`config.mk`:
```
export PLATFORM = asap7
export DESIGN_NAME = spi_master
export DESIGN_NICKNAME = d
export VERILOG_FILES = /design/src/rtl/spi_master.sv
export SDC_FILE = /design/constraint.sdc
export NUM_CORES = 1
export LEC_CHECK = 0
export ABC_CLOCK_PERIOD_IN_PS = 1020
export BUFFER_PORTS_ARGS = -buffer_cell BUFx4_ASAP7_75t_R
export CORE_UTILIZATION = 63
export CORNER = WC
export CTS_CLUSTER_SIZE = 10
export DETAILED_ROUTE_END_ITERATION = 10
export PLACE_DENSITY = 0.92
export SLEW_MARGIN = 15
export SYNTH_ARGS = -nofsm -noshare
export SYNTH_HDL_FRONTEND = slang
export SYNTH_SLANG_ARGS = --single-unit
export TNS_END_PERCENT = 10
```
`constraint.sdc`:
```
# times in ps, capacitances in fF
create_clock -name clk -period 1020 [get_ports clk]
set_clock_uncertainty 15 [all_clocks]
set_input_delay 102 -clock clk [delete_from_list [all_inputs] [get_ports clk]]
set_output_delay 102 -clock clk [all_outputs]
set_load 3 [all_outputs]
```
`src/rtl/spi_master.sv`:
```
`default_nettype none
// +-----------------------------------------------------------------------+
// | spi_master: SPI mode-0 master, MSB first, one DATA_W frame per cs low |
// | Rev 1.0                                                               |
// +-----------------------------------------------------------------------+
module spi_master #(
  parameter int DATA_W   = 8,
  parameter int CLK_DIV  = 4,
  parameter int CS_SETUP = 4,
  parameter int CS_HOLD  = 4,
  parameter int CS_IDLE  = 4
) (
  input  logic              clk,
  input  logic              rst,
  input  logic              start,
  input  logic [DATA_W-1:0] tx_data,
  output logic              busy,
  output logic              done,
  output logic [DATA_W-1:0] rx_data,
  output logic              cs,
  output logic              sck,
  output logic              mosi,
  input  logic              miso
);

  localparam logic [2:0] S_IDLE  = 3'd0;
  localparam logic [2:0] S_SETUP = 3'd1;
  localparam logic [2:0] S_SHIFT = 3'd2;
  localparam logic [2:0] S_HOLD  = 3'd3;
  localparam logic [2:0] S_GAP   = 3'd4;

  localparam int MAX_SH  = (CS_SETUP > CS_HOLD) ? CS_SETUP : CS_HOLD;
  localparam int CNT_MAX = (MAX_SH > CS_IDLE) ? MAX_SH : CS_IDLE;
  localparam int CNT_W   = $clog2(CNT_MAX);
  localparam int DIV_W   = $clog2(CLK_DIV);
  localparam int BIT_W   = $clog2(DATA_W);

  logic [2:0]        state, state_nxt;
  logic [CNT_W-1:0]  cnt, cnt_nxt;
  logic [DIV_W-1:0]  div_cnt, div_cnt_nxt;
  logic [BIT_W-1:0]  bit_cnt, bit_cnt_nxt;
  logic [DATA_W-1:0] tx_sh, tx_sh_nxt;
  logic [DATA_W-1:0] rx_sh, rx_sh_nxt;
  logic [DATA_W-1:0] rx_data_nxt;
  logic              cs_nxt, sck_nxt, mosi_nxt, busy_nxt, done_nxt;
  logic              setup_end, div_end, last_bit, shift_end, hold_end, gap_end;

  assign setup_end = (cnt == CNT_W'(CS_SETUP - 1));
  assign hold_end  = (cnt == CNT_W'(CS_HOLD - 1));
  assign gap_end   = (cnt == CNT_W'(CS_IDLE - 1));
  assign div_end   = (div_cnt == DIV_W'(CLK_DIV - 1));
  assign last_bit  = (bit_cnt == BIT_W'(DATA_W - 1));
  // The frame ends after the low half of the last bit, not at its falling edge.
  assign shift_end = div_end && !sck && last_bit;

  always_ff @(posedge clk or posedge rst) begin
    if (rst) begin
      state   <= S_IDLE;
      cnt     <= '0;
      div_cnt <= '0;
      bit_cnt <= '0;
      tx_sh   <= '0;
      rx_sh   <= '0;
      rx_data <= '0;
      cs      <= 1'b1;
      sck     <= 1'b0;
      mosi    <= 1'b0;
      busy    <= 1'b0;
      done    <= 1'b0;
    end else begin
      state   <= state_nxt;
      cnt     <= cnt_nxt;
      div_cnt <= div_cnt_nxt;
      bit_cnt <= bit_cnt_nxt;
      tx_sh   <= tx_sh_nxt;
      rx_sh   <= rx_sh_nxt;
      rx_data <= rx_data_nxt;
      cs      <= cs_nxt;
      sck     <= sck_nxt;
      mosi    <= mosi_nxt;
      busy    <= busy_nxt;
      done    <= done_nxt;
    end
  end

  always_comb begin
    state_nxt = state;
    case (state)
      S_IDLE:  if (start)     state_nxt = S_SETUP;
      S_SETUP: if (setup_end) state_nxt = S_SHIFT;
      S_SHIFT: if (shift_end) state_nxt = S_HOLD;
      S_HOLD:  if (hold_end)  state_nxt = S_GAP;
      S_GAP:   if (gap_end)   state_nxt = S_IDLE;
      default:                state_nxt = S_IDLE;
    endcase
  end

  always_comb begin
    cnt_nxt     = cnt + CNT_W'(1);
    div_cnt_nxt = div_cnt;
    bit_cnt_nxt = bit_cnt;
    tx_sh_nxt   = tx_sh;
    rx_sh_nxt   = rx_sh;
    rx_data_nxt = rx_data;
    cs_nxt      = cs;
    sck_nxt     = sck;
    mosi_nxt    = mosi;
    busy_nxt    = busy;
    done_nxt    = 1'b0;

    if (state_nxt != state || state == S_IDLE || state == S_SHIFT)
      cnt_nxt = '0;

    case (state)
      S_IDLE: begin
        if (start) begin
          tx_sh_nxt = tx_data;
          rx_sh_nxt = '0;
          mosi_nxt  = tx_data[DATA_W-1];
          cs_nxt    = 1'b0;
          busy_nxt  = 1'b1;
        end
      end
      S_SETUP: begin
        if (setup_end) begin
          sck_nxt     = 1'b1;
          div_cnt_nxt = '0;
          bit_cnt_nxt = '0;
        end
      end
      S_SHIFT: begin
        if (!div_end) begin
          div_cnt_nxt = div_cnt + DIV_W'(1);
        end else begin
          div_cnt_nxt = '0;
          if (sck) begin
            // Sample as late as possible: on the edge that drops sck.
            sck_nxt   = 1'b0;
            rx_sh_nxt = {rx_sh[DATA_W-2:0], miso};
            if (!last_bit) begin
              tx_sh_nxt = {tx_sh[DATA_W-2:0], 1'b0};
              mosi_nxt  = tx_sh[DATA_W-2];
            end
          end else if (!last_bit) begin
            bit_cnt_nxt = bit_cnt + BIT_W'(1);
            sck_nxt     = 1'b1;
          end
        end
      end
      S_HOLD: begin
        if (hold_end) begin
          cs_nxt      = 1'b1;
          mosi_nxt    = 1'b0;
          done_nxt    = 1'b1;
          rx_data_nxt = rx_sh;
        end
      end
      S_GAP: begin
        if (gap_end) busy_nxt = 1'b0;
      end
      default: begin
        cs_nxt   = 1'b1;
        sck_nxt  = 1'b0;
        mosi_nxt = 1'b0;
        busy_nxt = 1'b0;
      end
    endcase
  end

endmodule
`default_nettype wire

```
## Word-level counts from Yosys, hierarchy flattened

Index checks and enable logic that the tools add are counted.

| storage, ports and cells | value |
|---|---|
| output and inout port bits | 13 |
| register bits after elaboration | 38 |
| input port bits | 12 |
| word-level logic and storage cells | 97 |

| operators by class | value |
|---|---|
| add/subtract/negate cells | 3 |
| reduce and logical (&&, ||, !) cells | 21 |
| bitwise operators | 4 |
| eq/ne operators | 16 |
| mux-type cells | 41 |

Operators with widths:

| kind | number |
|---|---|
| $mux W7 | 4 |
| $mux W3 | 9 |
| $mux W8 | 3 |
| $ne A2 B2 Y1 const B | 8 |
| $pmux W8 S2 | 1 |
| $pmux W3 S5 | 1 |
| $pmux W7 S2 | 1 |
| $mux W1 | 13 |
| $reduce_and A5 Y1 | 2 |
| $pmux W1 S3 | 3 |
| $reduce_and A3 Y1 | 3 |
| $reduce_or A3 Y1 | 3 |
| $eq A3 B2 Y1 const B | 2 |
| $eq A3 B3 Y1 const B | 2 |
| $mux W2 | 3 |
| $pmux W3 S2 | 1 |
| $reduce_and A6 Y1 | 1 |
| $add A2 B1 Y2 const B | 2 |
| $eq A2 B2 Y1 const B | 2 |
| $not A1 Y1 | 4 |
| $pmux W1 S4 | 1 |
| $pmux W2 S2 | 1 |
| $reduce_and A2 Y1 | 2 |
| $reduce_and A4 Y1 | 1 |
| other kinds (9) | 12 |

## Longest topological paths before layout

Gate-level depths: netlist (run 1).

| depth | value |
|---|---|
| depth after elaboration | 9 |
| gate-level depth with buffers | 6 |
| mapped depth without buffers | 4 |

## Worst setup path after synthesis (run 1)

OpenSTA, ideal clock, no wires.

| timing path | value |
|---|---|
| kind | reg2reg |
| start | register bit_cnt[2] |
| end | register tx_sh[0] |
| cell stages (with the launch flop) | 7 |
| arrival time | 357.1 ps |
| period minus slack after synthesis | 405.0 ps |
| slack | 615.0 ps |
| required time | 972.0 ps |
| cells stage by stage | DFFASRHQNx1 -> OR2x2 -> OR5x1 -> BUFx6f -> NAND2x2 -> AO32x1 -> BUFx3 |

| on the way | value |
|---|---|
| word-level cells in the longest chain between the ends | 3 |

Ends and longest elaborated chain:

| item | RTL line | text |
|---|---|---|
| start: declaration | 41 | `logic [BIT_W-1:0] bit_cnt, bit_cnt_nxt;` |
| start signal: assignment | 74 | `bit_cnt <= bit_cnt_nxt;` |
| $eq A3 B3 Y1 | 52 | `assign last_bit = (bit_cnt == BIT_W'(DATA_W - 1));` |
| $ne A2 B2 Y1 (no source line) | n/a |  |
| $reduce_and A5 Y1 (no source line) | n/a |  |
| end signal: assignment | 75 | `tx_sh <= tx_sh_nxt;` |
| end: declaration | 42 | `logic [DATA_W-1:0] tx_sh, tx_sh_nxt;` |

No other way between the ends.
A chain may end at the register's enable or synchronous reset.

## Worst setup path in the final report (run 1)

| timing path | value |
|---|---|
| start | register state[1] |
| end | register rx_data[2] |

| on the way | value |
|---|---|
| word-level cells in the longest chain between the ends | 2 |

Ends and longest elaborated chain:

| item | RTL line | text |
|---|---|---|
| start: declaration | 38 | `logic [2:0] state, state_nxt;` |
| start signal: assignment | 71 | `state <= state_nxt;` |
| $eq A3 B2 Y1 | 114 | `case (state)` |
| $reduce_and A2 Y1 (no source line) | n/a |  |
| end signal: assignment | 77 | `rx_data <= rx_data_nxt;` |
| end: declaration | 19 | `output logic [DATA_W-1:0] rx_data,` |

No other way between the ends.

==> results of run 1 <==
==> layer usage <==
layer	global-route usage (%)	wire length, um
M2	17.3	154
M3	15.9	237
M4	2.88	49
M5	2.57	13
M6	0	0
M7	0	0
==> flip-flops by register name, summed over array words and instances (netlist names) <==
| signal | count |
|---|---|
| done | 1 |
| cs | 1 |
| sck | 1 |
| rx_data | 8 |
| tx_sh | 7 |
| rx_sh | 8 |
| busy | 1 |
| state | 3 |
| mosi | 1 |
| bit_cnt | 3 |
| cnt | 2 |
| div_cnt | 2 |
==> stage by stage <==
step | power (mW) | hold WS [ps] | std cells | util, %
floorplan | 0.117 | 68.9 | 240 | -
global placement | 0.125 | 73.0 | 300 | 73.4
detailed placement | 0.126 | 74.3 | 300 | 73.4
CTS | 0.143 | 34.0 | 308 | 74.7
global route | 0.149 | 28.8 | 308 | 74.7
finish | 0.143 | 33.2 | 308 | 74.7
==> synth_stat cells (all sizes together) <==
| master | number | share of area (%) |
|---|---|---|
| INV | 30 | 4.4 |
| TIEHI | 1 | 0.15 |
| OA21 | 18 | 6.2 |
| AND4 | 3 | 1.1 |
| XOR2 | 1 | 0.54 |
| OAI21 | 2 | 0.79 |
| OR4 | 4 | 1.4 |
| OAI22 | 8 | 3.9 |
| AO22 | 1 | 0.44 |
| NAND2 | 16 | 5.1 |
| AND3 | 9 | 2.7 |
| NOR2 | 6 | 1.8 |
| AOI21 | 5 | 2.0 |
| AO31 | 1 | 0.79 |
| AND5 | 2 | 0.79 |
| AO32 | 3 | 1.2 |
| BUF | 14 | 4.8 |
| AO21 | 21 | 6.2 |
| AOI211 | 1 | 0.59 |
| DFFASRHQN | 38 | 49 |
| OR3 | 4 | 1.2 |
| AND2 | 8 | 2.4 |
| AOI22 | 1 | 0.49 |
| OR2 | 3 | 0.89 |
| OR5 | 1 | 0.39 |
| NOR3 | 2 | 1.1 |
==> worst register-to-register path: cells and delay by family, from the launching register on <==
family                 cells  stage delay [ps]
DFF                        1              177
and+or+nand+nor            1              159
buffers and inverters      1              117
AOI/OAI and AO/OA          1               71
==> kinds of logic after synthesis <==
logic type,share of synthesized area [%]
AOI/OAI and AO/OA,22.6
xor gates and xnor gates,0.542
buffers and inverters,9.22
DFF,48.7
other,0.148
and+or+nand+nor,18.8
==> path summary, 6_finish.rpt <==
kind / to / slack (ps) / cells after the start
setup / recovery: rx_data[2] / 454 / 3
min in group asynchronous: cnt[0] / 69 / 2
hold / removal: rx_sh[0] / 33 / 3
max in group asynchronous: cs / 813 / 2
setup reg to reg: rx_data[2] / 454 / 3
hold reg to reg: rx_sh[7] / 74 / 1
==> area by class of cell <==
cell class / count / area share [%]
Tie cell: 38 / 4.84
Sequential cell: 38 / 42.0
Clock inverter: 3 / 0.722
Multi-Input combinational cell: 120 / 36.2
Timing Repair Buffer: 24 / 7.14
Clock buffer: 5 / 1.06
Inverter: 30 / 3.87
Tap cell: 50 / 4.25
==> where the power goes <==
part / switching (mW) / internal [mW] / total [mW]
Combinational: 0.0340 / 0.0351 / 0.0694
Clock: 0.0122 / 0.00518 / 0.0174
Sequential: 0.0105 / 0.0455 / 0.0561
==> flow_summary.json, run 1 <==
{
  "status": "complete, no violations",
  "gr-usage-all-layers_pct": 7.93,
  "final_cell_mix": "DFFASRHQNx1 (38), TIEHIx1 (38), INVx1 (29), BUFx4 (24), AO21x1 (21)",
  "worst_slew_pin_slew_ps": 247,
  "seq_area_um2": 14.4,
  "synth_seq_area_share_pct": 48.7,
  "drt_iter0_markers": 66,
  "power_density_nw_per_um2": 4160,
  "hold_path_class": "input pin to flip-flop",
  "cp.arrival_ps": 606,
  "multiInputGateArea_um2": 12.4,
  "cts_setup_buffers": 0,
  "crit_fanout": 18,
  "insertion_delay_ps": 81,
  "clk_pin_slew_ps": 59,
  "slew-limit-headroom_pct": 22.9,
  "drcViolationCount": 0,
  "maxSlewViolCount": 0,
  "gp_congestion": 0.490,
  "route.vias.total": 1945,
  "grt_pass1_vias": 1906,
  "hold_buffers": 0,
  "clock_sinks": 38,
  "synth_seq_cells": 38,
  "finalSetupViolations": 0,
  "cts_made_buffers": 5,
  "final_nets": 269,
  "syn_area_per_cell_um2": 0.146,
  "htree_num_levels": 2,
  "start_kind": "flip-flop",
  "tritoncts": "done",
  "place_area_um2": 33.7,
  "io_buffer_count": 24,
  "initial_core_util_pct": 64.4,
  "die_area_um2": 78.4,
  "core_area_um2": 45.9,
  "cap_violations": 0,
  "setup_tns_ps": 0,
  "wl_per_cell_um": 1.47,
  "place_hpwl_um": 341,
  "synth_cell_type_count": 32,
  "cts_root_buffer": "BUFx2",
  "clock_path_buffers": 2,
  "drive_gt1_share_pct": 26.4,
  "peakVddDrop_mv": 0.950,
  "slowest_delay_ps": 177,
  "cts.repair.resized": 0,
  "grt_pass1_wl_um": 805,
  "worstReg2RegStart": "state[1]",
  "row_count": 25,
  "critPathKind": "flip-flop to flip-flop",
  "fp.dieW_um": 8.85,
  "fp.dieH_um": 8.85,
  "ios": 25,
  "worst_ep_required_time_ps": 1060,
  "final_cell_area_um2": 34.3,
  "hold_viol": 0,
  "period_needed_ps": 566,
  "fmax_mhz": 1770,
  "synth-warning-count": 1,
  "final_antenna_net_count": 0,
  "grt_max_degree": 39,
  "n_antenna_cell": 0,
  "grt_setup_unrepaired": "false",
  "postSynthCellCount": 203,
  "fill_cells": 229,
  "p_leak_nw": 314,
  "crit_path_start": "state[1]",
  "cp_top_family": "flip-flops",
  "hp-start": "miso",
  "cpMaxStageDelayCell": "DFFASRHQNx1",
  "routed_wl_um": 454,
  "syn2layout_area_growth_pct": 16.0,
  "crit_buf_inv": 1,
  "crit_chain": "INVx1 -> AND4x1 -> OA21x2",
  "postLayoutSetupSlackWorst_ps": 454,
  "timing.final.crit_share_pct": 55.5,
  "avgViaCountPerCell": 6.31,
  "grt-ovfl-total": 0,
  "drt_pass1_iterations": 3,
  "cp-end-kind": "flip-flop",
  "pre_cts_slack_ps": 468,
  "synth_area_um2": 29.6
}
Power figures use the tool's default switching activity.
==> run 2, diff against run 1 <==
ABC_CLOCK_PERIOD_IN_PS = 470   (was 1020)
CORE_UTILIZATION = 53   (was 63)
PLACE_DENSITY = 0.84   (was 0.92)
clock period = 470 ps   (was 1020 ps; I/O delays follow)
==> flow_summary.json, run 2 (same netlist as run 1, synthesis figures left out) <==
{
  "drt_pass1_iterations": 2,
  "period_needed_ps": 432,
  "final_nets": 282,
  "crit_buf_inv": 1,
  "fp.dieW_um": 9.47,
  "syn2layout_area_growth_pct": 19.6,
  "slew-limit-headroom_pct": 38.3,
  "p_leak_nw": 330,
  "core_area_um2": 53.9,
  "fmax_mhz": 2310,
  "numPlacedInstances": 314,
  "io_buffer_count": 24,
  "clock_sinks": 38,
  "clock_path_buffers": 2,
  "cpMaxStageDelayCell": "DFFASRHQNx1",
  "maxSlewViolCount": 0,
  "slowest_delay_ps": 138,
  "tritoncts": "done",
  "cp.arrival_ps": 470,
  "timing.final.crit_share_pct": 92.0,
  "setup_tns_ps": 0,
  "peakVddDrop_mv": 1.92,
  "grt_max_degree": 31,
  "cp-end-kind": "flip-flop",
  "critPathKind": "flip-flop to flip-flop",
  "hold_viol": 0,
  "insertion_delay_ps": 81,
  "clk_pin_slew_ps": 59,
  "hp-start": "miso",
  "finalPower_mw": 0.316,
  "worstReg2RegStart": "state[2]",
  "final_cell_mix": "DFFASRHQNx1 (38), TIEHIx1 (38), INVx1 (29), BUFx4 (24), AO21x1 (21)",
  "gr-usage-all-layers_pct": 7.43,
  "ios": 25,
  "status": "complete, no violations",
  "gp_congestion": 0.530,
  "place_area_um2": 34.6,
  "avgViaCountPerCell": 6.38,
  "crit_path_start": "state[2]",
  "n_antenna_cell": 0,
  "final_cell_area_um2": 35.4,
  "route.vias.total": 2072,
  "worst_ep_required_time_ps": 508,
  "post_layout_nonfiller_instances": 325,
  "wl_per_cell_um": 1.56,
  "largestRegisters": "rx_data x8, rx_sh x8, tx_sh x7",
  "final_antenna_net_count": 0,
  "grt_pass1_wl_um": 849,
  "die_area_um2": 89.7,
  "worst_slew_pin_slew_ps": 198,
  "htree_num_levels": 2,
  "finalSetupViolations": 0,
  "multiInputGateArea_um2": 12.4,
  "crit_fanout": 12,
  "cts_root_buffer": "BUFx2",
  "drt_iter0_markers": 49,
  "cts_setup_buffers": 0,
  "seq_area_um2": 14.4,
  "routed_wl_um": 506,
  "cts_made_buffers": 5,
  "initial_core_util_pct": 54.9,
  "cp_top_family": "flip-flops",
  "drcViolationCount": 0,
  "power_density_nw_per_um2": 8930,
  "grt_setup_unrepaired": "false",
  "grt-ovfl-total": 0,
  "cts.repair.resized": 0,
  "drive_gt1_share_pct": 29.9,
  "crit_chain": "AND2x2 -> NAND2x1 -> BUFx2 -> AO21x1 -> AOI21x1",
  "row_count": 27,
  "fill_cells": 306,
  "fp.dieH_um": 9.47,
  "hold_path_class": "input pin to flip-flop",
  "grt_pass1_vias": 1832,
  "cap_violations": 0,
  "start_kind": "flip-flop",
  "place_hpwl_um": 381
}
==> run 2: cell types whose count changed in the layout (fill, tap and decap cells not counted), sizes merged <==
| cell | delta |
|---|---|
| BUF | +13 |
==> run 2: worst paths after layout <==
check                      depth (start not counted)  slack (ps)         end
setup / recovery                                   5          38  bit_cnt[1]
hold / removal                                     4           7    rx_sh[0]
setup reg to reg                                   5          38  bit_cnt[1]
hold reg to reg                                    1          73    rx_sh[1]
max in group asynchronous                          4         279    tx_sh[0]
min in group asynchronous                          3          25    state[2]
==> run 2: cell type report <==
class / instances / area share [%]
multi-input cells: 120 / 35.1
repair buffers: 37 / 9.60
clock inverters: 3 / 0.700
inverters: 30 / 3.75
tie cells: 38 / 4.70
flip-flops and latches: 38 / 40.7
clock buffers: 5 / 1.03
well taps: 54 / 4.45
==> run 2: timing repair <==
item,4_1_cts,5_1_grt
setup endpoints to repair,0,0
endpoints found under the hold margin,2,1
hold buffers,2,1
==> run 2: worst reg2reg max path, stage delays in order (launching register included) <==
cell and delay (ps):
DFFASRHQNx1 138, AND2x2 79, NAND2x1 57, BUFx2 58, AO21x1 40, AOI21x1 18
==> run 2: stage by stage <==
stage | setup slack, ps | hold WS, ps | utilization (%)
final | 37.7 | 7.24 | 65.6
after global routing | 26.8 | 2.71 | 65.6
after CTS | 43.8 | 0.955 | 65.5
after detailed placement | 49.8 | 73.0 | 64.1
after global placement | 56.2 | 73.4 | 64.1
after floorplan | 65.0 | 35.5 | -
==> run 2: report_power, final <==
part | internal [mW] | leakage [nW] | switching [mW]
clock | 0.0113 | 8.60 | 0.0267
combinational | 0.0796 | 239 | 0.0820
sequential | 0.0988 | 83.1 | 0.0174
==> run 2: routing by layer <==
metal / GRT usage [%] / routed length, um / up-vias
M5: 2.27 / 16 / 0
M3: 14.5 / 250 / 134
M7: 0 / 0 / -
M6: 0 / 0 / 0
M1: - / - / 776
M4: 2.45 / 48 / 17
M2: 17.2 / 191 / 1145
==> run 3, diff against run 2 <==
SETUP_SLACK_MARGIN = 40.0   (was unset)
==> flow_summary.json, run 3 (same netlist as run 1, synthesis figures left out) <==
{
  "status": "complete, no violations",
  "largestRegisters": "rx_data x8, rx_sh x8, tx_sh x7",
  "maxSlewViolCount": 0,
  "pre_cts_slack_ps": 49.8,
  "grtUsagem3_pct": 14.5,
  "post_layout_nonfiller_instances": 327,
  "grtUsagem4_pct": 2.45,
  "busiest_layer": "M2",
  "clk_pin_slew_ps": 59,
  "peakVddDrop_mv": 1.92,
  "cp-end-kind": "flip-flop",
  "grt_setup_unrepaired": "true",
  "power_density_nw_per_um2": 8950,
  "finalSetupViolations": 0,
  "die_area_um2": 89.7,
  "grt_max_degree": 31,
  "post-route-util_pct": 65.9,
  "worstReg2RegStart": "state[2]",
  "timing.final.crit_share_pct": 91.7,
  "worst_slew_pin_slew_ps": 198,
  "fp.dieW_um": 9.47,
  "hp-start": "miso",
  "grt-ovfl-total": 0,
  "numPlacedInstances": 314,
  "final_cell_area_um2": 35.5,
  "period_needed_ps": 431,
  "hold_path_class": "input pin to flip-flop",
  "route.vias.total": 2090,
  "fmax_mhz": 2320,
  "place_hpwl_um": 381,
  "gp_congestion": 0.530,
  "crit_path_start": "state[2]",
  "cp.arrival_ps": 469,
  "p_leak_nw": 333,
  "crit_fanout": 12,
  "insertion_delay_ps": 81,
  "ios": 25,
  "htree_num_levels": 2,
  "place_area_um2": 34.6,
  "setup_tns_ps": 0,
  "start_kind": "flip-flop",
  "final_antenna_net_count": 0,
  "drive_gt1_share_pct": 30.4,
  "n_antenna_cell": 0,
  "routed_wl_um": 511,
  "tritoncts": "done",
  "grt_pass1_vias": 1832,
  "hold_viol": 0,
  "initial_core_util_pct": 54.9,
  "final_cell_mix": "DFFASRHQNx1 (38), TIEHIx1 (38), INVx1 (29), BUFx4 (24), AO21x1 (21)",
  "gr-usage-all-layers_pct": 7.43,
  "final_nets": 284,
  "cts_root_buffer": "BUFx2",
  "grt_pass1_wl_um": 849,
  "critPathKind": "flip-flop to flip-flop",
  "wl_per_cell_um": 1.56,
  "slew-limit-headroom_pct": 38.0,
  "core_area_um2": 53.9,
  "drt_pass1_iterations": 2,
  "cts_made_buffers": 5,
  "cap_violations": 0,
  "m2_usage_pct": 17.2,
  "cts.repair.resized": 0,
  "avgViaCountPerCell": 6.39,
  "finalPower_mw": 0.318,
  "fill_cells": 304,
  "io_buffer_count": 24,
  "fp.dieH_um": 9.47,
  "clock_path_buffers": 2,
  "worst_ep_required_time_ps": 508,
  "drt_iter0_markers": 50,
  "clock_sinks": 38,
  "postLayoutSetupSlackWorst_ps": 39.1,
  "whs_ps": 7.17,
  "row_count": 27,
  "drcViolationCount": 0,
  "syn2layout_area_growth_pct": 20.1
}
## run 3: changes by cell type in the layout (fill, tap and decap cells not counted), sizes merged
cell	delta
BUF	+2
## run 3: power breakdown
part / switching, mW / internal (mW) / leakage (nW) / total (mW)
registers: 0.0166 / 0.0988 / 83.1 / 0.115
logic: 0.0833 / 0.0808 / 241 / 0.164
clock network: 0.0269 / 0.0113 / 8.60 / 0.0382
total: 0.127 / 0.191 / 333 / 0.318
## run 3: what timing repair did
action / CTS / global route
endpoints found under the hold margin: 2 / 1
setup buffers: 0 / 2
hold buffers: 2 / 1
setup endpoints to repair: 0 / 20
## run 3: area by class of cell
class                           instances  area (um^2)  share of cell area, %
Tap cell                               54         1.57                   4.43
Clock inverter                          3        0.248                  0.698
Sequential cell                        38         14.4                   40.5
Clock buffer                            5        0.365                   1.03
Multi-Input combinational cell        120         12.4                   34.9
Timing Repair Buffer                   39         3.54                   9.97
Tie cell                               38         1.66                   4.68
Inverter                               30         1.33                   3.73
## run 3: final timing paths
check                             end  slack, ps  cells past startpoint
max                        bit_cnt[1]         39                      5
min                          rx_sh[0]          7                      4
max reg2reg                bit_cnt[1]         39                      5
min reg2reg                  rx_sh[1]         73                      1
max in group asynchronous    tx_sh[0]        279                      4
min in group asynchronous    state[2]         26                      3
## run 3: critical path, cell delays in order (launching register included)
cell and delay (ps):
DFFASRHQNx1 138, AND2x2 78, NAND2x1 55, BUFx2 58
AO21x1 40, AOI21x1 18
## run 3: routing by layer
| layer | wire length [um] | vias to the layer above |
|---|---|---|
| M7 | 0 | - |
| M6 | 0 | 0 |
| M5 | 16 | 0 |
| M4 | 51 | 17 |
| M3 | 254 | 142 |
| M2 | 188 | 1151 |
| M1 | - | 780 |
